This design was run with modified .lib files in place of the original ASAP7 PDK's. Gate delays, capacitances and power were changed (see the excerpt below), so these are not the results of the original ASAP7. The PDK's .lef, .gds and wire RC files are unchanged.

### src/rtl/m68k_bus_bridge.sv
`default_nettype none
// ============================================================================
// Module   : m68k_bus_bridge
// Purpose  : Synchronises the asynchronous 68000 bus pins and converts each
//            CPU cycle into one internal uds/lds strobe pulse held until ack,
//            answering the CPU with DTACK, or with BERR on timeout.
// Revision : 1.0 - initial release
// ============================================================================
module m68k_bus_bridge #(
  parameter int SYNC_STAGES = 2,
  parameter int TIMEOUT     = 255
) (
  input  logic        clk,
  input  logic        reset_n,
  input  logic        cpu_as_n,
  input  logic        cpu_uds_n,
  input  logic        cpu_lds_n,
  input  logic        cpu_rw,
  input  logic [22:0] cpu_addr,
  input  logic [15:0] cpu_data_in,
  output logic [15:0] cpu_data_out,
  output logic        cpu_data_oe,
  output logic        cpu_dtack_n,
  output logic        cpu_berr_n,
  output logic [23:0] addr,
  output logic        uds,
  output logic        lds,
  output logic        rw,
  output logic [15:0] data_write,
  input  logic [15:0] data_read,
  input  logic        ack
);

  localparam int CNT_W = $clog2(TIMEOUT + 1);

  typedef enum logic [2:0] {
    ST_RELEASE = 3'd0,
    ST_IDLE    = 3'd1,
    ST_REQ     = 3'd2,
    ST_ACKED   = 3'd3,
    ST_ERROR   = 3'd4
  } state_t;

  state_t                 state_q, state_d;
  logic [SYNC_STAGES-1:0] as_sync_q, as_sync_d;
  logic [SYNC_STAGES-1:0] uds_sync_q, uds_sync_d;
  logic [SYNC_STAGES-1:0] lds_sync_q, lds_sync_d;
  logic                   as_s, uds_s, lds_s;
  logic [22:0]            addr_q, addr_d;
  logic                   rw_q, rw_d;
  logic [15:0]            data_write_q, data_write_d;
  logic                   uds_q, uds_d, lds_q, lds_d;
  logic [15:0]            data_out_q, data_out_d;
  logic                   oe_q, oe_d;
  logic                   dtack_n_q, dtack_n_d;
  logic                   berr_n_q, berr_n_d;
  logic [CNT_W-1:0]       cnt_q, cnt_d;

  // Synchroniser shift for the three strobe pins. Reset clears the chains to
  // "asserted" so a CPU still holding AS low after reset is never mistaken
  // for a released bus.
  always_comb begin
    as_sync_d  = {as_sync_q[SYNC_STAGES-2:0], cpu_as_n};
    uds_sync_d = {uds_sync_q[SYNC_STAGES-2:0], cpu_uds_n};
    lds_sync_d = {lds_sync_q[SYNC_STAGES-2:0], cpu_lds_n};
  end

  assign as_s  = as_sync_q[SYNC_STAGES-1];
  assign uds_s = uds_sync_q[SYNC_STAGES-1];
  assign lds_s = lds_sync_q[SYNC_STAGES-1];

  // Next-state and output logic of the access sequencer.
  always_comb begin
    state_d      = state_q;
    addr_d       = addr_q;
    rw_d         = rw_q;
    data_write_d = data_write_q;
    uds_d        = uds_q;
    lds_d        = lds_q;
    data_out_d   = data_out_q;
    oe_d         = oe_q;
    dtack_n_d    = dtack_n_q;
    berr_n_d     = berr_n_q;
    cnt_d        = cnt_q;
    case (state_q)
      ST_RELEASE: begin
        if (as_s) state_d = ST_IDLE;
      end
      ST_IDLE: begin
        // Address/data/rw pins settled long before the synced DS edge arrives.
        if (!as_s && (!uds_s || !lds_s)) begin
          addr_d       = cpu_addr;
          rw_d         = cpu_rw;
          data_write_d = cpu_data_in;
          uds_d        = !uds_s;
          lds_d        = !lds_s;
          cnt_d        = '0;
          state_d      = ST_REQ;
        end
      end
      ST_REQ: begin
        // ack is checked first so it wins over a simultaneous timeout.
        if (ack) begin
          if (rw_q) data_out_d = data_read;
          uds_d     = 1'b0;
          lds_d     = 1'b0;
          dtack_n_d = 1'b0;
          oe_d      = rw_q;
          state_d   = ST_ACKED;
        end else if (cnt_q == CNT_W'(TIMEOUT - 1)) begin
          uds_d    = 1'b0;
          lds_d    = 1'b0;
          berr_n_d = 1'b0;
          state_d  = ST_ERROR;
        end else begin
          cnt_d = cnt_q + CNT_W'(1);
        end
      end
      ST_ACKED: begin
        if (as_s) begin
          dtack_n_d = 1'b1;
          oe_d      = 1'b0;
          state_d   = ST_IDLE;
        end
      end
      ST_ERROR: begin
        if (as_s) begin
          berr_n_d = 1'b1;
          state_d  = ST_IDLE;
        end
      end
      default: state_d = ST_RELEASE;
    endcase
  end

  // State, synchroniser and output registers with synchronous active-low reset.
  always_ff @(posedge clk) begin
    if (!reset_n) begin
      state_q      <= ST_RELEASE;
      as_sync_q    <= '0;
      uds_sync_q   <= '0;
      lds_sync_q   <= '0;
      addr_q       <= '0;
      rw_q         <= 1'b1;
      data_write_q <= '0;
      uds_q        <= 1'b0;
      lds_q        <= 1'b0;
      data_out_q   <= '0;
      oe_q         <= 1'b0;
      dtack_n_q    <= 1'b1;
      berr_n_q     <= 1'b1;
      cnt_q        <= '0;
    end else begin
      state_q      <= state_d;
      as_sync_q    <= as_sync_d;
      uds_sync_q   <= uds_sync_d;
      lds_sync_q   <= lds_sync_d;
      addr_q       <= addr_d;
      rw_q         <= rw_d;
      data_write_q <= data_write_d;
      uds_q        <= uds_d;
      lds_q        <= lds_d;
      data_out_q   <= data_out_d;
      oe_q         <= oe_d;
      dtack_n_q    <= dtack_n_d;
      berr_n_q     <= berr_n_d;
      cnt_q        <= cnt_d;
    end
  end

  assign addr         = {addr_q, 1'b0};
  assign rw           = rw_q;
  assign data_write   = data_write_q;
  assign uds          = uds_q;
  assign lds          = lds_q;
  assign cpu_data_out = data_out_q;
  assign cpu_data_oe  = oe_q;
  assign cpu_dtack_n  = dtack_n_q;
  assign cpu_berr_n   = berr_n_q;

endmodule
`default_nettype wire
### config.mk
export PLATFORM = asap7
export DESIGN_NAME = m68k_bus_bridge
export DESIGN_NICKNAME = d
export VERILOG_FILES = /design/src/rtl/m68k_bus_bridge.sv
export SDC_FILE = /design/constraint.sdc
export NUM_CORES = 1
export LEC_CHECK = 0
export BC_NLDM_LIB_FILES = /design/modified/asap7sc7p5t_AO_RVT_FF_nldm_211120.lib /design/modified/asap7sc7p5t_INVBUF_RVT_FF_nldm_220122.lib /design/modified/asap7sc7p5t_OA_RVT_FF_nldm_211120.lib /design/modified/asap7sc7p5t_SIMPLE_RVT_FF_nldm_211120.lib /design/modified/asap7sc7p5t_SEQ_RVT_FF_nldm_220123.lib
export BUFFER_PORTS_ARGS = -buffer_cell BUFx3_ASAP7_75t_R
export CAP_MARGIN = 10
export CORE_MARGIN = 1.2
export CORE_UTILIZATION = 47
export CORNER = BC
export CTS_CLUSTER_DIAMETER = 40
export CTS_CLUSTER_SIZE = 30
export DETAILED_ROUTE_END_ITERATION = 10
export GPL_TIMING_DRIVEN = 0
export PLACE_DENSITY = 0.82
export SLEW_MARGIN = 10
export SYNTH_ARGS = -nofsm -noshare
export SYNTH_HDL_FRONTEND = slang
export SYNTH_SLANG_ARGS = --single-unit
### constraint.sdc
# times in ps, capacitances in fF
create_clock -name clk -period 160 [get_ports clk]
set_clock_uncertainty 10 [all_clocks]
set_input_delay 24 -clock clk [delete_from_list [all_inputs] [get_ports clk]]
set_output_delay 24 -clock clk [all_outputs]
set_load 5 [all_outputs]
### asap7_excerpts/config.mk
# Some lines of asap7/config.mk
# The design's config.mk overrides what is set with ?=.
export DONT_USE_CELLS          = *x1p*_ASAP7* *xp*_ASAP7*
export DONT_USE_CELLS          += SDF* ICG*
export MIN_ROUTING_LAYER       ?= M2
export MIN_CLK_ROUTING_LAYER   ?= M4
export MAX_ROUTING_LAYER       ?= M7
### asap7_excerpts/tech.lef
# Some lines of asap7/lef/asap7_tech_1x_201209.lef
LAYER M2
  TYPE ROUTING ;
  DIRECTION HORIZONTAL ;
  WIDTH 0.018 ;
  PITCH 0.045 0.036 ;
END M2
LAYER M3
  TYPE ROUTING ;
  DIRECTION VERTICAL ;
  PITCH 0.036 ;
  WIDTH 0.018 ;
END M3
LAYER M4
  TYPE ROUTING ;
  DIRECTION HORIZONTAL ;
  PITCH 0.048 ;
  WIDTH 0.024 ;
END M4
LAYER M5
  TYPE ROUTING ;
  DIRECTION VERTICAL ;
  PITCH 0.048 ;
  WIDTH 0.024 ;
END M5
LAYER M6
  TYPE ROUTING ;
  DIRECTION HORIZONTAL ;
  PITCH 0.064 ;
  WIDTH 0.032 ;
END M6
LAYER M7
  TYPE ROUTING ;
  DIRECTION VERTICAL ;
  PITCH 0.064 ;
  WIDTH 0.032 ;
  TYPE ROUTING ;
  DIRECTION VERTICAL ;
END M7
# Some lines of asap7/lef/asap7sc7p5t_28_R_1x_220121a.lef
SITE asap7sc7p5t
  CLASS CORE ;
  SIZE 0.054 BY 0.270 ;
END asap7sc7p5t
### asap7_excerpts/setRC.tcl
# Some lines of asap7/setRC.tcl
# kohm/um and fF/um, for estimates until the routed wires are extracted.
set_layer_rc -layer M2 -resistance 4.62311E-02 -capacitance 1.84542E-01
set_layer_rc -layer M3 -resistance 3.63251E-02 -capacitance 1.53955E-01
set_layer_rc -layer M4 -resistance 2.03083E-02 -capacitance 1.89434E-01
set_layer_rc -layer M5 -resistance 1.93005E-02 -capacitance 1.71593E-01
set_layer_rc -layer M6 -resistance 1.18619E-02 -capacitance 1.76146E-01
set_layer_rc -layer M7 -resistance 1.25311E-02 -capacitance 1.47030E-01
set_wire_rc -signal -resistance 3.23151E-02 -capacitance 1.73323E-01
set_wire_rc -clock -resistance 5.13971E-02 -capacitance 1.44549E-01
### asap7_excerpts/modified/cells.lib
/* modified .lib (not the original values) */
/* An excerpt, not the whole library; the values are the modified ones that the flow read. It holds,
   for a selection of cell families, the type with the most instances after synthesis of run 1. It
   also covers part of the worst setup path after layout of run 1. Some of that path's arcs have
   their delay table, with only the index points near the path's slews and loads. Of an arc's
   conditions, only those that set its delay on the path are kept. The other tables are samples, cut
   to their first index points. All files have the units and conditions of the first. Everything
   else is left out. */
/* /design/modified/asap7sc7p5t_AO_RVT_FF_nldm_211120.lib (modified) */
library (asap7sc7p5t_AO_RVT_FF_nldm_211120) {
  delay_model : table_lookup;
  capacitive_load_unit (1,ff);
  leakage_power_unit : "1pW";
  time_unit : "1ps";
  voltage_unit : "1V";
  input_threshold_pct_fall : 50;
  input_threshold_pct_rise : 50;
  nom_voltage : 0.77;
  output_threshold_pct_fall : 50;
  output_threshold_pct_rise : 50;
  slew_lower_threshold_pct_fall : 10;
  slew_lower_threshold_pct_rise : 10;
  slew_upper_threshold_pct_fall : 90;
  slew_upper_threshold_pct_rise : 90;
  lu_table_template (delay_template_7x7_x1) {
    variable_1 : input_net_transition;
    variable_2 : total_output_net_capacitance;
  }
  cell (AO21x1_ASAP7_75t_R) {
    area : 0.08748;
    leakage_power () {
      value : 56.5904;
    }
    pin (Y) {
      direction : output;
      function : "(A1 * A2) + (B)";
    }
    pin (A1) {
      direction : input;
      capacitance : 0.508407;
    }
    pin (A2) {
      direction : input;
      capacitance : 0.520022;
    }
    pin (B) {
      direction : input;
      capacitance : 0.52026;
    }
  }
  cell (AO22x2_ASAP7_75t_R) {
    area : 0.1458;
    pin (Y) {
      direction : output;
      function : "(A1 * A2) + (B1 * B2)";
      timing () {
        related_pin : "B2";
        timing_sense : positive_unate;
        timing_type : combinational;
        when : "(!A1 * A2 * B1)";
        cell_fall (delay_template_7x7_x1) {
          index_1 ("5, 10, 20");
          index_2 ("1.44, 2.88");
          values ( \
            "15.459, 17.5904", \
            "16.7201, 18.7148", \
            "19.204, 21.3215" \
          );
        }
      }
    }
    pin (A1) {
      direction : input;
      capacitance : 0.469617;
    }
    pin (A2) {
      direction : input;
      capacitance : 0.510403;
    }
    pin (B1) {
      direction : input;
      capacitance : 0.499692;
    }
    pin (B2) {
      direction : input;
      capacitance : 0.531988;
    }
  }
}
/* /design/modified/asap7sc7p5t_INVBUF_RVT_FF_nldm_220122.lib (modified) */
library (asap7sc7p5t_INVBUF_RVT_FF_nldm_211120) {
  lu_table_template (delay_template_7x7_x1) {
    variable_1 : input_net_transition;
    variable_2 : total_output_net_capacitance;
  }
  cell (BUFx2_ASAP7_75t_R) {
    area : 0.0729;
    leakage_power () {
      value : 69.5829;
    }
    pin (Y) {
      direction : output;
      function : "A";
    }
    pin (A) {
      direction : input;
      capacitance : 0.559731;
    }
  }
  cell (BUFx3_ASAP7_75t_R) {
    area : 0.08748;
    pin (Y) {
      direction : output;
      function : "A";
      timing () {
        related_pin : "A";
        timing_sense : positive_unate;
        timing_type : combinational;
        cell_fall (delay_template_7x7_x1) {
          index_1 ("10, 20, 40");
          index_2 ("1.44, 2.88, 5.76");
          values ( \
            "12.4103, 13.8607, 16.2994", \
            "15.1861, 16.6332, 19.0764", \
            "19.3112, 20.8742, 23.4257" \
          );
        }
      }
    }
    pin (A) {
      direction : input;
      capacitance : 0.672708;
    }
  }
  cell (INVx1_ASAP7_75t_R) {
    area : 0.04374;
    leakage_power () {
      value : 21.2005;
    }
    pin (Y) {
      direction : output;
      function : "!A";
      timing () {
        related_pin : "A";
        timing_sense : negative_unate;
        timing_type : combinational;
        cell_rise (delay_template_7x7_x1) {
          index_1 ("5, 10, 20");
          index_2 ("0.72, 1.44, 2.88");
          values ( \
            "6.07471, 8.38454, 12.9075", \
            "7.80342, 10.3514, 14.8541", \
            "10.2499, 13.6344, 18.9677" \
          );
        }
      }
    }
    pin (A) {
      direction : input;
      capacitance : 0.546973;
    }
  }
}
/* /design/modified/asap7sc7p5t_OA_RVT_FF_nldm_211120.lib (modified) */
library (asap7sc7p5t_OA_RVT_FF_nldm_211120) {
  lu_table_template (delay_template_7x7_x1) {
    variable_1 : input_net_transition;
    variable_2 : total_output_net_capacitance;
  }
  power_lut_template (power_template_7x7_x1) {
    variable_1 : input_transition_time;
    variable_2 : total_output_net_capacitance;
  }
  cell (OA211x2_ASAP7_75t_R) {
    area : 0.11664;
    leakage_power () {
      value : 109.87;
    }
    pin (Y) {
      direction : output;
      function : "(A1 * B * C) + (A2 * B * C)";
      timing () {
        related_pin : "A1";
        timing_sense : positive_unate;
        timing_type : combinational;
        cell_rise (delay_template_7x7_x1) {
          index_1 ("5, 10");
          index_2 ("1.44, 2.88, 5.76");
          values ( \
            "15.4872, 17.7948, 21.6061", \
            "16.623, 18.854, 22.6836" \
          );
        }
      }
      internal_power () {
        related_pin : "C";
        when : "(!A1 * A2 * B)";
        rise_power (power_template_7x7_x1) {
          index_1 ("5, 10");
          index_2 ("1.44, 2.88");
          values ( \
            "0.13061, 0.134025", \
            "0.129399, 0.132698" \
          );
        }
      }
    }
    pin (A1) {
      direction : input;
      capacitance : 0.503284;
    }
    pin (A2) {
      direction : input;
      capacitance : 0.53049;
    }
    pin (B) {
      direction : input;
      capacitance : 0.406426;
    }
    pin (C) {
      direction : input;
      capacitance : 0.415953;
    }
  }
}
/* /design/modified/asap7sc7p5t_SIMPLE_RVT_FF_nldm_211120.lib (modified) */
library (asap7sc7p5t_SIMPLE_RVT_FF_nldm_250407) {
  lu_table_template (delay_template_7x7) {
    variable_1 : input_net_transition;
    variable_2 : total_output_net_capacitance;
  }
  power_lut_template (power_template_7x7) {
    variable_1 : input_transition_time;
    variable_2 : total_output_net_capacitance;
  }
  cell (AND2x2_ASAP7_75t_R) {
    area : 0.08748;
    cell_leakage_power : 85.9061;
    leakage_power () {
      value : 85.9061;
    }
    pin (Y) {
      direction : output;
      function : "(A * B)";
      timing () {
        related_pin : "B";
        timing_sense : positive_unate;
        timing_type : combinational;
        cell_fall (delay_template_7x7) {
          index_1 ("5, 10, 20");
          index_2 ("1.44, 2.88");
          values ( \
            "12.5365, 14.5553", \
            "14.0144, 16.0334", \
            "16.8926, 18.8979" \
          );
        }
      }
    }
    pin (A) {
      direction : input;
      capacitance : 0.424145;
    }
    pin (B) {
      direction : input;
      capacitance : 0.432758;
    }
  }
  cell (NAND2x1_ASAP7_75t_R) {
    area : 0.08748;
    cell_leakage_power : 83.9762;
    leakage_power () {
      value : 83.9762;
    }
    pin (Y) {
      direction : output;
      function : "(!A) + (!B)";
      timing () {
        related_pin : "A";
        timing_sense : negative_unate;
        timing_type : combinational;
        cell_rise (delay_template_7x7) {
          index_1 ("5, 10");
          index_2 ("0.72, 1.44, 2.88");
          values ( \
            "6.2815, 7.90333, 11.0559", \
            "7.60912, 9.24064, 12.4147" \
          );
        }
      }
    }
    pin (A) {
      direction : input;
      capacitance : 1.11135;
    }
    pin (B) {
      direction : input;
      capacitance : 1.11297;
    }
  }
  cell (NOR2x1_ASAP7_75t_R) {
    area : 0.08748;
    cell_leakage_power : 37.157;
    leakage_power () {
      value : 37.157;
    }
    pin (Y) {
      direction : output;
      function : "(!A * !B)";
      timing () {
        related_pin : "A";
        timing_sense : negative_unate;
        timing_type : combinational;
        cell_rise (delay_template_7x7) {
          index_1 ("5, 10, 20");
          index_2 ("0.72, 1.44, 2.88");
          values ( \
            "6.86443, 8.7756, 12.5136", \
            "8.09743, 10.0696, 13.8263", \
            "9.68593, 12.0373, 16.2116" \
          );
        }
      }
    }
    pin (A) {
      direction : input;
      capacitance : 0.926024;
    }
    pin (B) {
      direction : input;
      capacitance : 0.938561;
    }
  }
  cell (OR2x2_ASAP7_75t_R) {
    area : 0.08748;
    cell_leakage_power : 142.043;
    leakage_power () {
      value : 142.043;
    }
    pin (Y) {
      direction : output;
      function : "(A) + (B)";
      internal_power () {
        related_pin : "B";
        rise_power (power_template_7x7) {
          index_1 ("5, 10, 20");
          index_2 ("1.44, 2.88, 5.76");
          values ( \
            "0.259171, 0.271895, 0.283528", \
            "0.25172, 0.263796, 0.276198", \
            "0.242085, 0.250199, 0.261248" \
          );
        }
      }
    }
    pin (A) {
      direction : input;
      capacitance : 0.499484;
    }
    pin (B) {
      direction : input;
      capacitance : 0.497677;
    }
  }
  cell (OR5x1_ASAP7_75t_R) {
    area : 0.11664;
    pin (Y) {
      direction : output;
      function : "(A) + (B) + (C) + (D) + (E)";
      timing () {
        related_pin : "D";
        timing_sense : positive_unate;
        timing_type : combinational;
        cell_fall (delay_template_7x7) {
          index_1 ("10, 20");
          index_2 ("0.72, 1.44, 2.88");
          values ( \
            "29.7124, 32.6666, 37.4504", \
            "31.25, 34.2041, 38.9851" \
          );
        }
      }
    }
    pin (A) {
      direction : input;
      capacitance : 0.493586;
    }
    pin (B) {
      direction : input;
      capacitance : 0.454556;
    }
    pin (C) {
      direction : input;
      capacitance : 0.452812;
    }
    pin (D) {
      direction : input;
      capacitance : 0.453166;
    }
    pin (E) {
      direction : input;
      capacitance : 0.488635;
    }
  }
  cell (TIELOx1_ASAP7_75t_R) {
    area : 0.04374;
    cell_leakage_power : 1.49701;
    leakage_power () {
      value : 1.49701;
    }
    pin (L) {
      direction : output;
      function : "0";
    }
  }
  cell (XNOR2x2_ASAP7_75t_R) {
    area : 0.16038;
    cell_leakage_power : 109.599;
    leakage_power () {
      value : 109.599;
    }
    pin (Y) {
      direction : output;
      function : "(A * B) + (!A * !B)";
      timing () {
        related_pin : "A";
        timing_sense : non_unate;
        timing_type : combinational;
        cell_rise (delay_template_7x7) {
          index_1 ("5, 10");
          index_2 ("1.44, 2.88, 5.76");
          values ( \
            "15.1368, 16.792, 19.7637", \
            "15.9802, 17.6394, 20.608" \
          );
        }
      }
    }
    pin (A) {
      direction : input;
      capacitance : 1.16882;
    }
    pin (B) {
      direction : input;
      capacitance : 1.09549;
    }
  }
}
/* /design/modified/asap7sc7p5t_SEQ_RVT_FF_nldm_220123.lib (modified) */
library (asap7sc7p5t_SEQ_RVT_FF_nldm_220123) {
  lu_table_template (delay_template_7x7) {
    variable_1 : input_net_transition;
    variable_2 : total_output_net_capacitance;
  }
  power_lut_template (passive_power_template_7x1) {
    variable_1 : input_transition_time;
  }
  cell (DFFHQNx1_ASAP7_75t_R) {
    area : 0.2916;
    leakage_power () {
      value : 116.037;
    }
    pin (QN) {
      direction : output;
      function : "IQN";
      timing () {
        related_pin : "CLK";
        timing_sense : non_unate;
        timing_type : rising_edge;
        cell_fall (delay_template_7x7) {
          index_1 ("20, 40");
          index_2 ("0.72, 1.44, 2.88, 5.76");
          values ( \
            "28.4396, 31.2258, 35.7278, 42.6401", \
            "31.5067, 34.2844, 38.7853, 45.6975" \
          );
        }
      }
    }
    pin (CLK) {
      direction : input;
      capacitance : 0.54289;
      internal_power () {
        when : "(!D * !QN)";
        fall_power (passive_power_template_7x1) {
          index_1 ("5, 10, 20");
          values ( \
            "0.693441, 0.687844, 0.682862" \
          );
        }
      }
    }
    pin (D) {
      direction : input;
      capacitance : 0.646204;
    }
    ff (IQN,IQNN) {
      clocked_on : "CLK";
      next_state : "!D";
    }
  }
}
# results with the modified .lib
# ---- After elaboration in Yosys (flattened, before gate mapping)
# Cells that the tools add are included.
dict set report word_totals {
  register_bits 78
  n_memories 0
  out_inout_bits 62
  in_bits 62
  rom_bits 0
  mem_bits_rw 0
  latch_bits 0
}
dict set report classes {
  n_mux 23
  n_bitwise 0
  n_eq_ne 14
  shifts 0
  order_cmp 0
  n_mul 0
  n_div 0
  n_addsub 1
  reduce_logical 17
}
# cell n
set op_table {}
lappend op_table {{$mux 8} 3}
lappend op_table {{$pmux 8 s2} 1}
lappend op_table {{$ne 2x2->1 const B} 7}
lappend op_table {{$mux 3} 4}
lappend op_table {{$reduce_and 3->1} 4}
lappend op_table {{$pmux 1 s2} 5}
lappend op_table {{$mux 1} 9}
lappend op_table {{$pmux 3 s3} 1}
lappend op_table {{$add 8x1->8 const B} 1}
lappend op_table {{$eq 8x8->1 const B} 1}
lappend op_table {{$reduce_and 4->1} 2}
lappend op_table {{$eq 3x2->1 const B} 2}
lappend op_table {{$reduce_bool 2->1} 3}
lappend op_table {{$eq 3x1->1 const B} 1}
lappend op_table {{$eq 3x3->1 const B} 1}
lappend op_table {{$logic_not 1->1} 3}
lappend op_table {{$logic_not 3->1} 1}
lappend op_table {{$ne 3x3->1 const B} 1}
lappend op_table {{$reduce_or 3->1} 1}
lappend op_table {{$ne 2x1->1 const B} 1}
lappend op_table {{$reduce_and 2->1} 1}
lappend op_table {{$logic_and 1x1->1} 1}
lappend op_table {{$logic_or 1x1->1} 1}

# ---- Logic depth before layout (Yosys ltp)
# Gate-level depths: netlist of run 1.
dict set report depth {
  depth_word 5
  ltp_mapped 7
  mapped_depth_nobuf 5
}

# ---- Worst setup path after synthesis of run 1
# Ideal clock, no wire load.
dict set report synth_timing {
  path_kind {reg-to-reg}
  start {register cnt_q[2]}
  end {register state_q[0]}
  arrival_ps 146.4
  period_less_slack_ps 167.9
  required_time_ps 138.4
  path_slack_ps -7.9
  path_stages_with_launch 7
  setup_ps 11.6
  cell_sequence {DFFHQNx1 OR5x1 OR4x1 AND2x4 NOR3x2 AO32x1 BUFx3}
}
dict set report synth_between {
  elab_chain_len 3
}
# element line
set synth_rtl {}
lappend synth_rtl {{start: declaration} 57} ;# logic [CNT_W-1:0] cnt_q, cnt_d;
lappend synth_rtl {{start signal: assignment} 167} ;# cnt_q <= cnt_d;
lappend synth_rtl {{$eq 8x8->1} 110} ;# end else if (cnt_q == CNT_W'(TIMEOUT - 1)) begin
lappend synth_rtl {{$ne 3x3->1 (no source line)} -}
lappend synth_rtl {{$reduce_and 3->1 (no source line)} -}
lappend synth_rtl {{end signal: assignment} 154} ;# state_q <= state_d;
lappend synth_rtl {{end: declaration} 44} ;# state_t state_q, state_d;
# Every way passes these cells.
# A chain may end at the register's enable or synchronous reset.

# ---- Final worst setup path of run 1
dict set report layout_timing {
  start {register cnt_q[5]}
  end {register uds_q, in the netlist uds}
}
dict set report layout_between {
  elab_chain_len 3
}
# element line
set layout_rtl {}
lappend layout_rtl {{$eq 8x8->1} 110}
lappend layout_rtl {{$ne 3x3->1 (no source line)} -}
lappend layout_rtl {{$reduce_and 3->1 (no source line)} -}
lappend layout_rtl {{end signal: assignment} 161} ;# uds_q <= uds_d;
lappend layout_rtl {{end: declaration} 52} ;# logic uds_q, uds_d, lds_q, lds_d;
# Every way passes these cells.

# ---- The excerpt's cells in the synthesized netlist of run 1
# cell_type n total_area_um2
set synth_cells_by_type {}
lappend synth_cells_by_type {DFFHQNx1 78 22.745}
lappend synth_cells_by_type {INVx1 77 3.368}
lappend synth_cells_by_type {OA211x2 59 6.882}
lappend synth_cells_by_type {OR2x2 42 3.674}
lappend synth_cells_by_type {AO21x1 20 1.750}
lappend synth_cells_by_type {BUFx2 20 1.458}
lappend synth_cells_by_type {AND2x2 7 0.612}
lappend synth_cells_by_type {NAND2x1 6 0.525}
lappend synth_cells_by_type {BUFx3 4 0.350}
lappend synth_cells_by_type {NOR2x1 4 0.350}
lappend synth_cells_by_type {XNOR2x2 1 0.160}
lappend synth_cells_by_type {OR5x1 1 0.117}
lappend synth_cells_by_type {TIELOx1 1 0.044}
lappend synth_cells_by_type {{other types (18)} 49 5.642}
lappend synth_cells_by_type {total 369 47.677}

# ---- Slew, load and delay along the final worst setup path of run 1
# With extracted wires. A load is pins plus wire; the timer also models wire resistance, so a delay can differ from the table's value at that load.
dict set report layout_launch {
  path_kind {reg-to-reg}
  launch_clock_arrival_ps 41.2
}
# cell_type pins edge_in_out input_wire_delay_ps input_transition_ps fanout load_cap_fF cell_delay_ps out_arrival_ps
set layout_path_arcs {}
lappend layout_path_arcs {DFFHQNx1 {CLK to QN} {rise to fall} 0.0 23.5 2 1.47 31.8 73.0}
lappend layout_path_arcs {OR5x1 {D to Y} {fall to fall} 0.1 13.7 3 1.99 35.0 108.1}
lappend layout_path_arcs {OR4x1 {A to Y} {fall to fall} 0.2 17.3 3 2.68 29.3 137.6}
lappend layout_path_arcs {BUFx3 {A to Y} {fall to fall} 0.2 19.0 2 1.91 15.2 153.0}
lappend layout_path_arcs {AO22x2 {B2 to Y} {fall to fall} 0.4 6.5 2 1.20 15.5 168.8}
lappend layout_path_arcs {AO22x1 {B1 to Y} {fall to fall} 0.1 6.6 1 0.60 15.2 184.2}
lappend layout_path_arcs {AND2x2 {B to Y} {fall to fall} 0.1 6.4 1 0.72 11.9 196.1}
dict set report layout_capture {
  arrival_ps 196.2
  required_time_ps 190.9
  path_slack_ps -5.3
}

# results with the modified .lib
==> summary.md, run 1 <==
| Metric | Value |
|---|---|
| Outcome | `finished, violations left` |
| Violated checks | `negative setup slack` |
| First-pass GRT wire length | `1.73 mm` |
| Clk pwr share | `0.129` |
| Antenna-violating nets left | `0` |
| Most frequent cells in the layout | `BUFx3 (145), BUFx2 (109), INVx1 (75), DFFHQNx1 (75), OA211x2 (59)` |
| Switching pwr | `0.00101 W` |
| Cell area after layout | `70.3 µm²` |
| Final HPWL DP | `801 µm` |
| # fillers | `492` |
| RSZ-0062 raised after global routing | `yes` |
| Final Max Tran Viols | `0` |
| Leading cell type in the layout, fill and taps excluded | `BUFx3` |
| CTS buffer count | `9` |
| Worst slew margin | `0.882` |
| I/O pin count | `124` |
| Die ar. | `156 µm²` |
| Element type at the critical path end | `register` |
| Hold Slack | `4.50 ps` |
| Flops & latches, synth | `78` |
| Worst-Margin Slew | `37.6 ps` |
| CP Launch Type | `register` |
| Ant diodes | `0` |
| Cell taking the most area after synthesis | `DFFHQNx1` |
| Total grt overflow | `0` |
| Slowest cell on the critical path | `OR5x1` |
| Seq pwr share | `0.400` |
| Total clock sinks | `78` |
| Routability cong. | `0.532` |
| Worst R2R Path Depth | `6` |
| Internal power component | `0.00170 W` |
| RR Startpoint | `cnt_q[5]` |
| Number of max-cap violations | `0` |
| Layout Nets | `670` |
| Avg WL per Cell | `1.75 µm` |
| Post-synthesis cell area | `47.7 µm²` |
| R2r endpoint | `uds` |
| Min-Delay Path Class | `in -> reg` |
| Hold Crit Endpoint | `cpu_berr_n` |
| Setup Crit Path Kind | `reg -> reg` |
| Worst EP required | `191 ps` |
| Max Freq | `6.05 GHz` |
| Core Area | `97.1 µm²` |
| I/O Buffers | `122` |
| Synth area leaders | `DFFHQNx1 (48%), OA211x2 (14%), OR2x2 (7.7%)` |
| First-pass DRT Iterations | `4` |
| Share of cells above drive strength 1 | `0.648` |
| Post-synth ARST share | `0` |
| Minimum clock period after layout | `165 ps` |
| Share of the synthesized area in the top cell type | `0.477` |
| Final setup fails | `4` |
| Synthesis Warnings | `1` |
| Layout area overhead | `47.5%` |
| Reg-to-reg setup timing slack | `-5 ps` |
| Worst path cell trace | `OR5x1, OR4x1, BUFx3, AO22x2, AO22x1, AND2x2` |
| Avg Synthesized Cell Area | `0.129 µm²` |
| Top delay family on crit path | `simple AND/OR/NAND/NOR gates` |
| CP Max Fanout | `3` |
| GRT Total Usage | `0.0872` |
| Power per cell area | `38600 nW/µm²` |
| Root Buffer | `BUFx2` |
| Worst-skew pair later-pin latency | `42 ps` |
| Row count | `36` |
| Final WL | `1.19 mm` |
| Synthesized net count | `431` |
| Number of vias per cell | `6.23` |
| Htree depth | `3` |
| Combinational Power Share | `0.471` |
| Hold Vio Cnt, Final | `0` |
| Setup ws final | `-5.28 ps` |
| Tcrit/Tclk final | `1.03` |
| Sequential-to-total area share from yosys stat | `0.477` |
| Vias in the first global route | `3830` |
| Bufs and invs on worst path | `1` |
| Critical path arrival | `196 ps` |
| Dpl cell area | `60.5 µm²` |
| Post-synthesis cell count | `369` |
| First DRT Iteration DRCs | `90` |
| DIE HEIGHT | `12.5 µm` |
| Drt drc | `0` |
| Leak | `44.3 nW` |
| Slowest cell delay on critical path | `35 ps` |
| Largest net degree at the start of global routing | `12` |
| Top FF cell, synth | `DFFHQNx1` |
| Sw frac | `0.373` |
| Max clock buf depth | `2` |
| Hold Startpoint | `ack` |
| Starting Density | `0.491` |
| CTS clk-pin slew, worst paths | `24 ps` |
| Hold Crit Depth | `3` |
| Die X | `12.5 µm` |
| CTS tree | `done` |
| Max VDD drop | `13.6 mV` |
| Via count | `4255` |
| Synth cell types | `31` |
==> per-stage QoR <==
step	setup WS, ps	TNS [ps]	power [W]	cells	util
6_report	-5.28	-14.2	0.00271	683	0.724
5_1_grt	-8.94	-43.6	0.00280	683	0.724
4_1_cts	-2.66	-6.53	0.00264	632	0.680
3_5_place_dp	-18.0	-340	0.00226	563	0.623
3_3_place_gp	-16.9	-343	0.00225	563	0.623
2_1_floorplan	-7.90	-13.1	0.00188	369	-
==> worst register-to-register path, delay by kind of cell, from the launching register on <==
family	cells	stage delay (ps)
flops	1	32
compound gates	2	31
simple gates	3	77
buf+inv	1	15
==> synthesized netlist by cell type (2+ instances only) <==
| master | instances |
|---|---|
| DFFHQNx1 | 78 |
| INVx1 | 77 |
| OA211x2 | 59 |
| OR2x2 | 42 |
| AO21x1 | 20 |
| BUFx2 | 20 |
| AND2x2 | 7 |
| AND3x1 | 6 |
| AND4x1 | 6 |
| NAND2x1 | 6 |
| OA21x2 | 6 |
| OAI21x1 | 5 |
| OR3x1 | 5 |
| BUFx3 | 4 |
| NOR2x1 | 4 |
| OR4x1 | 4 |
| AO22x1 | 3 |
| AO32x1 | 3 |
| BUFx6f | 2 |
==> sequential cells by signal (all words and copies together) (netlist names) <==
name          flops
uds_sync_q        2
rw                1
cpu_data_out     16
state_q           3
uds               1
addr_q           23
lds_sync_q        2
cnt_q             8
lds               1
as_sync_q         2
cpu_dtack_n       1
cpu_berr_n        1
cpu_data_oe       1
data_write       16
==> worst max path at each step <==
stage | depth (start not counted) | to | start | slack [ps]
final | 6 | uds | cnt_q[5] | -5
after detailed placement | 6 | state_q[0] | cnt_q[2] | -18
after global placement | 6 | state_q[0] | cnt_q[2] | -17
after CTS | 6 | uds | cnt_q[6] | -3
after floorplan | 6 | state_q[0] | cnt_q[2] | -8
after global routing | 6 | lds | cnt_q[2] | -9
==> kinds of logic (layout without fill, tap and decap cells) <==
logic type,after synthesis,in the layout,share of synthesized area
buf+inv,103,345,0.115
compound gates,98,98,0.228
simple gates,87,87,0.172
flops,78,78,0.477
xor+xnor,2,2,0.00673
other cells,1,1,0.000917
==> repair_timing <==
item	in CTS	in global routing
pin swaps	7	9
resized for setup	9	11
setup endpoints to repair	56	25
setup buffers	14	9
cloned	0	1
hold buffers	42	41
endpoints found under the hold margin	25	41
==> layer usage <==
layer,vias up,GRT usage,routed length [µm]
M1,1692,-,-
M2,2194,0.179,411
M3,283,0.176,583
M4,86,0.0357,124
M5,0,0.0355,72
M6,0,0,0
M7,-,0,0
==> area by class of cell <==
class	instances	area, µm²	share of cell area
inverter	77	3.48	0.0496
clock buffer	11	0.889	0.0127
buffer	25	2.29	0.0326
clock inverter	3	0.175	0.00249
sequential	78	22.8	0.324
timing repair buffer	229	19.0	0.271
tap	72	2.10	0.0299
tie	1	0.0437	0.000622
multi-input combinational	187	19.5	0.277
==> power by group through the flow <==
stage / registers [W] / clock network, W / logic, W
floorplan: 0.00111 / 0 / 0.000770
global placement: 0.00112 / 0 / 0.00114
detailed placement: 0.00112 / 0 / 0.00115
CTS: 0.00108 / 0.000354 / 0.00121
global route: 0.00109 / 0.000376 / 0.00133
finish: 0.00109 / 0.000351 / 0.00128
No activity file was read; power rests on OpenSTA's default activity.
==> run 2, diff against run 1 <==
--- a/config.mk
+++ b/config.mk
@@ -5,6 +5,7 @@
 export SDC_FILE = /design/constraint.sdc
 export NUM_CORES = 1
 export LEC_CHECK = 0
+export ABC_AREA = 1
 export BC_NLDM_LIB_FILES = /design/modified/asap7sc7p5t_AO_RVT_FF_nldm_211120.lib /design/modified/asap7sc7p5t_INVBUF_RVT_FF_nldm_220122.lib /design/modified/asap7sc7p5t_OA_RVT_FF_nldm_211120.lib /design/modified/asap7sc7p5t_SIMPLE_RVT_FF_nldm_211120.lib /design/modified/asap7sc7p5t_SEQ_RVT_FF_nldm_220123.lib
 export BUFFER_PORTS_ARGS = -buffer_cell BUFx3_ASAP7_75t_R
 export CAP_MARGIN = 10
@@ -15,7 +16,7 @@
 export CTS_CLUSTER_SIZE = 30
 export DETAILED_ROUTE_END_ITERATION = 10
 export GPL_TIMING_DRIVEN = 0
-export PLACE_DENSITY = 0.82
+export PLACE_DENSITY = 0.81
 export SLEW_MARGIN = 10
 export SYNTH_ARGS = -nofsm -noshare
 export SYNTH_HDL_FRONTEND = slang
# results with the modified .lib
==> summary.md, run 2 <==
| Metric | Value |
|---|---|
| Routability cong. | `0.570 (+7.1%)` |
| Synthesis Warnings | `1 (unchanged)` |
| DIE HEIGHT | `12.9 µm (+3.4%)` |
| Setup Crit Path Kind | `reg -> reg` |
| Hold Crit Endpoint | `addr_q[13]` |
| CP Launch Type | `register` |
| Hold Vio Cnt, Final | `0 (unchanged)` |
| Synth cell types | `25 (-19%)` |
| Max VDD drop | `15.3 mV (+13%)` |
| Post-synth ARST share | `0 (unchanged)` |
| Max reg flops | `23 (unchanged)` |
| Worst-Margin Slew | `62.8 ps (+25.2 ps)` |
| Antenna-violating nets left | `0 (unchanged)` |
| Ant diodes | `0 (unchanged)` |
| Via count | `4631 (+8.8%)` |
| Number of vias per cell | `5.85 (-6.0%)` |
| Setup TNS | `0 ps (+14.2 ps)` |
| Leak | `43.9 nW (-1.0%)` |
| Worst R2R Path Depth | `6 (unchanged)` |
| Worst EP required | `184 ps (-7 ps)` |
| Htree depth | `3 (unchanged)` |
| Leading cell type in the layout, fill and taps excluded | `BUFx2` |
| Final HPWL DP | `836 µm (+4.4%)` |
| Min-Delay Path Class | `in -> reg` |
| Share of the synthesized area in the top cell type | `0.439 (-0.0378)` |
| Post-synthesis cell count | `405 (+9.8%)` |
| Commonest cells in the netlist | `OA21x2 (82), DFFHQNx1 (78), INVx1 (77)` |
| Starting Density | `0.484 (-0.00681)` |
| Outcome | `finished, final reports clean` |
| RSZ-0062 raised after global routing | `yes` |
| GRT Total Usage | `0.0974 (+0.0102)` |
| CTS tree | `done` |
| Die X | `12.9 µm (+3.4%)` |
| Placed cell count | `602 (+6.9%)` |
| Layout Nets | `772 (+15%)` |
| Hold Crit Depth | `4 (+1)` |
| Share of cells above drive strength 1 | `0.610 (-0.0383)` |
| Synth area leaders | `DFFHQNx1 (44%), OA21x2 (16%), AOI21x1 (7.4%)` |
| Most frequent cells in the layout | `BUFx2 (176), BUFx3 (142), OA21x2 (82)` |
| Root Buffer | `BUFx2` |
| Final Max Tran Viols | `0 (unchanged)` |
| CTS buffer count | `9 (unchanged)` |
| CTS clk-pin slew, worst paths | `28 ps (+5 ps)` |
| Layout area overhead | `53.5%` |
| Post-Layout Cell Count | `791 (+16%)` |
| I/O pin count | `124 (unchanged)` |
| Drt drc | `0 (unchanged)` |
| Die ar. | `166 µm² (+6.9%)` |
| Largest net degree at the start of global routing | `14 (+2)` |
| Minimum clock period after layout | `155 ps (-10.1 ps)` |
| Sequential-to-total area share from yosys stat | `0.439 (-0.0378)` |
| Dpl cell area | `64.6 µm² (+6.8%)` |
| Top reg by flops | `addr_q` |
| # fillers | `442 (-10%)` |
| Max Freq | `6.44 GHz (+6.5%)` |
| Final setup fails | `0 (-4)` |
| Avg WL per Cell | `1.74 µm (-0.25%)` |
| R2r endpoint | `cnt_q[7]` |
| Tcrit/Tclk final | `0.970 (-0.0631)` |
| Element type at the critical path end | `register` |
| First-pass DRT Iterations | `4 (unchanged)` |
| First DRT Iteration DRCs | `76 (-16%)` |
| Critical path arrival | `179 ps (-17 ps)` |
| Most common cell in the netlist | `OA21x2` |
| Worst slew margin | `0.804 (-0.0788)` |
| Final WL | `1.38 mm (+16%)` |
| Top FF cell, synth | `DFFHQNx1` |
| CP Launch Point | `state_q[2]` |
| I/O Buffers | `121 (-0.82%)` |
| Reg-to-reg setup timing slack | `5 ps (+10 ps)` |
| Hold Startpoint | `cpu_addr[13]` |
| Cell taking the most area after synthesis | `DFFHQNx1` |
| Cell area after layout | `79.5 µm² (+13%)` |
| CP Max Fanout | `5 (+2)` |
| Total grt overflow | `0 (unchanged)` |
| Synthesized net count | `467 (+8.4%)` |
| First-pass GRT wire length | `2.09 mm (+21%)` |
| Total clock sinks | `78 (unchanged)` |
| Row count | `38 (+5.6%)` |
| RR Startpoint | `state_q[2]` |
| Core Area | `107 µm² (+10%)` |
| Number of max-cap violations | `0 (unchanged)` |
| Avg Synthesized Cell Area | `0.128 µm² (-1.1%)` |
| Post-synthesis cell area | `51.8 µm² (+8.6%)` |
| Max clock buf depth | `2 (unchanged)` |
| Flops & latches, synth | `78 (unchanged)` |
| Power per cell area | `38600 nW/µm² (about the same)` |
| Worst-skew pair later-pin latency | `43 ps (about the same)` |
| Vias in the first global route | `4463 (+17%)` |
-- run 2: area by class of cell --
type | count | area, µm² | share of cell area
well taps | 76 | 2.22 | 0.0279
clock inverters | 5 | 0.685 | 0.00862
clock buffers | 11 | 0.889 | 0.0112
inverters | 82 | 3.79 | 0.0477
flip-flops and latches | 78 | 22.8 | 0.287
plain buffers | 22 | 1.97 | 0.0248
repair buffers | 293 | 23.5 | 0.295
tie cells | 1 | 0.0437 | 0.000550
multi-input cells | 223 | 23.6 | 0.297
-- run 2: per-stage QoR --
stage | power [W] | utilization | hold slack, ps | setup WS, ps
floorplan | 0.00210 | - | 15.8 | -0.146
global placement | 0.00246 | 0.604 | 16.4 | -9.74
detailed placement | 0.00248 | 0.604 | 16.8 | -12.1
CTS | 0.00298 | 0.712 | 0.00725 | 0.565
global route | 0.00317 | 0.743 | -0.459 | -1.12
finish | 0.00307 | 0.743 | 2.42 | 4.82
-- run 2: worst max-delay path, stage by stage, from the launching register on --
cell	delay [ps]
DFFHQNx2	47
NAND3x1	25
NOR2x2	19
AOI21x1	12
BUFx3	18
OAI21x1	7
AOI21x1	7
-- run 2: repair_timing --
action	in CTS	in global routing
endpoints found under the setup margin	61	57
hold endpoints to repair	59	32
gates resized for setup	9	5
gates cloned	1	0
setup buffers	6	10
pin swaps	4	5
hold buffers	126	30
-- run 2: logic make-up after synthesis --
family	synth area share
xor gates and xnor gates	0.00310
other	0.000845
DFF	0.439
buffers and inverters	0.109
and+or+nand+nor	0.135
AOI/OAI and AO/OA	0.313
-- run 2: worst max-delay path by stage --
stage,to,cells after the start
6_report,cnt_q[7],6
5_1_grt,cnt_q[6],6
4_1_cts,cnt_q[4],8
3_5_place_dp,cnt_q[0],5
3_3_place_gp,cnt_q[0],5
2_1_floorplan,cpu_data_out[10],9
-- run 2: where the power goes --
part           internal, W  switching (W)
logic             0.000644       0.000953
clock network     0.000119       0.000281
registers          0.00100      0.0000707
total              0.00177        0.00130
-- run 2: per-layer routing --
layer  vias up  track usage  share of wire  wire (µm)
M1        1881            -              -          -
M2        2393        0.197           0.34        465
M3         285        0.197           0.50        692
M4          72       0.0469           0.12        161
M5           0       0.0348          0.041         57
M6           0            0              0          0
M7           -            0              0          0
==> run 3, diff against run 2 <==
--- a/config.mk
+++ b/config.mk
@@ -9,6 +9,7 @@
 export BC_NLDM_LIB_FILES = /design/modified/asap7sc7p5t_AO_RVT_FF_nldm_211120.lib /design/modified/asap7sc7p5t_INVBUF_RVT_FF_nldm_220122.lib /design/modified/asap7sc7p5t_OA_RVT_FF_nldm_211120.lib /design/modified/asap7sc7p5t_SIMPLE_RVT_FF_nldm_211120.lib /design/modified/asap7sc7p5t_SEQ_RVT_FF_nldm_220123.lib
 export BUFFER_PORTS_ARGS = -buffer_cell BUFx3_ASAP7_75t_R
 export CAP_MARGIN = 10
+export CORE_ASPECT_RATIO = 2
 export CORE_MARGIN = 1.2
 export CORE_UTILIZATION = 47
 export CORNER = BC
# results with the modified .lib
==> summary.md, run 3 (synthesis results as in run 2) <==
| Metric | Value |
|---|---|
| Outcome | `finished, final reports clean` |
| Largest net degree at the start of global routing | `13 (-1)` |
| RR Startpoint | `state_q[1]` |
| Share of cells above drive strength 1 | `0.585 (-0.0244)` |
| Core Area | `107 µm² (+0.14%)` |
| Setup Crit Path Kind | `reg -> reg` |
| GR Util M3 | `0.221 (+0.0236)` |
| Min-Delay Path Class | `in -> reg` |
| Final HPWL DP | `904 µm (+8.2%)` |
| Sw frac | `0.414 (-0.0109)` |
| Power per cell area | `39800 nW/µm² (+2.9%)` |
| RSZ-0062 raised after global routing | `no` |
| Minimum clock period after layout | `154 ps (-0.736 ps)` |
| # fillers | `497 (+12%)` |
| Drt drc | `0 (unchanged)` |
| GR Util M2 | `0.164 (-0.0325)` |
| Hold Vio Cnt, Final | `0 (unchanged)` |
| Leading cell type in the layout, fill and taps excluded | `BUFx3` |
| Total clock sinks | `78 (unchanged)` |
| Total grt overflow | `0 (unchanged)` |
| First-pass DRT Iterations | `3 (-1)` |
| DIE HEIGHT | `17.2 µm (+34%)` |
| Worst R2R Path Depth | `9 (+3)` |
| Tcrit/Tclk final | `0.965 (-0.00460)` |
| Root Buffer | `BUFx4` |
| Worst slew margin | `0.795 (-0.00838)` |
| Row count | `54 (+42%)` |
| Final Max Tran Viols | `0 (unchanged)` |
| Switching pwr | `0.00128 W (-2.2%)` |
| Htree depth | `3 (unchanged)` |
| CP Launch Type | `register` |
| Die X | `9.82 µm (-24%)` |
| Max VDD drop | `9.31 mV (-39%)` |
| Avg WL per Cell | `1.64 µm (-5.7%)` |
| Element type at the critical path end | `register` |
| First-pass GRT wire length | `2.10 mm (+0.33%)` |
| Post-Layout Cell Count | `781 (-1.3%)` |
| Setup TNS | `0 ps (unchanged)` |
| Layout area overhead | `49.8%` |
| Routability cong. | `0.568 (-0.33%)` |
| Antenna-violating nets left | `0 (unchanged)` |
| DRT M2 WL | `383 µm (-18%)` |
| Ant diodes | `0 (unchanged)` |
| First DRT Iteration DRCs | `26 (-66%)` |
| DR WL M3 | `721 µm (+4.2%)` |
| Final setup fails | `0 (unchanged)` |
| I/O pin count | `124 (unchanged)` |
| WL M4 | `102 µm (-37%)` |
| Final WL | `1.28 mm (-6.9%)` |
| CTS buffer count | `9 (unchanged)` |
| Seq pwr share | `0.349 (about the same)` |
| Die ar. | `169 µm² (+1.8%)` |
| Number of max-cap violations | `0 (unchanged)` |
| Starting Density | `0.484 (-0.000660)` |
| Layout Nets | `732 (-5.2%)` |
| Hold Crit Endpoint | `cpu_data_out[3]` |
| Routing usage on M4 | `0.0298 (-0.0171)` |
| Max reg flops | `23 (unchanged)` |
| Clk pwr share | `0.142 (+0.012)` |
| FF+latch area | `22.8 µm² (unchanged)` |
| Worst-skew pair later-pin latency | `42 ps (about the same)` |
| Worst EP required | `186 ps (+2 ps)` |
| Placed cell count | `634 (+5.3%)` |
| Critical path arrival | `181 ps (+2 ps)` |
| Most frequent cells in the layout | `BUFx3 (142), BUFx2 (127), OA21x2 (82)` |
| Hold Crit Depth | `5 (+1)` |
| GRT Total Usage | `0.0950 (-0.00239)` |
| Top Usage Layer GRT | `M3` |
| Worst-Margin Slew | `65.5 ps (+2.68 ps)` |
| Internal power component | `0.00181 W (+2.3%)` |
| Top reg by flops | `addr_q` |
| Combinational Power Share | `0.509 (-0.011)` |
| CP Max Fanout | `5 (unchanged)` |
| CTS tree | `done` |
| Leak | `42.6 nW (-2.8%)` |
| Multi-input logic area | `23.6 µm² (unchanged)` |
| R2r endpoint | `cpu_data_out[6]` |
| CTS clk-pin slew, worst paths | `18 ps (-11 ps)` |
| Max Freq | `6.47 GHz (+0.48%)` |
| I/O Buffers | `121 (unchanged)` |
| CP Launch Point | `state_q[1]` |
| Reg-to-reg setup timing slack | `6 ps (about the same)` |
| Max clock buf depth | `2 (unchanged)` |
| Hold Startpoint | `data_read[3]` |
| Number of vias per cell | `5.60 (-4.3%)` |
| Via count | `4376 (-5.5%)` |
| Vias in the first global route | `4574 (+2.5%)` |
-- run 3: cell count changes in the layout (fill, tap and decap cells not counted), sizes merged --
cell  change
BUF      -40
INV       -2
-- run 3: worst max-delay path, cell delays in order (launching register included) --
cell and delay (ps):
DFFHQNx2 39, INVx5 10, NAND2x2 10, NOR2x2 14
NAND2x2 10, INVx3 8, NAND2x2 11, BUFx3 18
OAI21x1 8, AOI21x1 8
-- run 3: power groups by stage --
stage | Clock [W] | Combinational (W) | Sequential (W)
after detailed placement | 0 | 0.00137 | 0.00111
after floorplan | 0 | 0.00100 | 0.00110
final | 0.000437 | 0.00157 | 0.00108
after CTS | 0.000436 | 0.00151 | 0.00108
after global placement | 0 | 0.00136 | 0.00111
after global routing | 0.000458 | 0.00164 | 0.00108
-- run 3: per-layer routing --
layer  vias to the layer above  share of wire
M4                          76          0.080
M3                         231           0.56
M1                        1799              -
M7                           -              0
M6                           0              0
M2                        2270           0.30
M5                           0          0.059
-- run 3: final cells by class --
cell class	count	area share
multi-input combinational	223	0.304
sequential	78	0.294
timing repair buffer	254	0.266
inverter	82	0.0487
tap	108	0.0406
buffer	21	0.0244
clock buffer	11	0.0149
clock inverter	3	0.00639
tie	1	0.000564
-- run 3: worst max path at each step --
| stage | slack (ps) | to |
|---|---|---|
| 3_5_place_dp | -12 | cnt_q[0] |
| 5_1_grt | 0.1 | cnt_q[1] |
| 3_3_place_gp | -11 | cnt_q[0] |
| 2_1_floorplan | -0.1 | cpu_data_out[10] |
| 6_report | 6 | cpu_data_out[6] |
| 4_1_cts | 0.9 | cpu_data_out[10] |
-- run 3: metrics by stage --
stage	hold slack, ps	setup WS, ps	utilization	power (W)	instance area, µm²
floorplan	15.8	-0.146	-	0.00210	51.8
CTS	1.63	0.863	0.715	0.00302	76.6
finish	2.64	5.55	0.724	0.00308	77.5
global route	0.426	0.110	0.724	0.00318	77.5
global placement	16.3	-11.1	0.612	0.00247	65.5
detailed placement	16.9	-11.6	0.612	0.00248	65.5
-- run 3: repair_timing --
item / in CTS / in global routing
setup endpoints to repair: 61 / 60
hold buffers: 117 / 0
pin swaps: 3 / 3
endpoints found under the hold margin: 59 / 0
setup buffers: 7 / 8
gates cloned: 1 / 1
resized for setup: 4 / 10
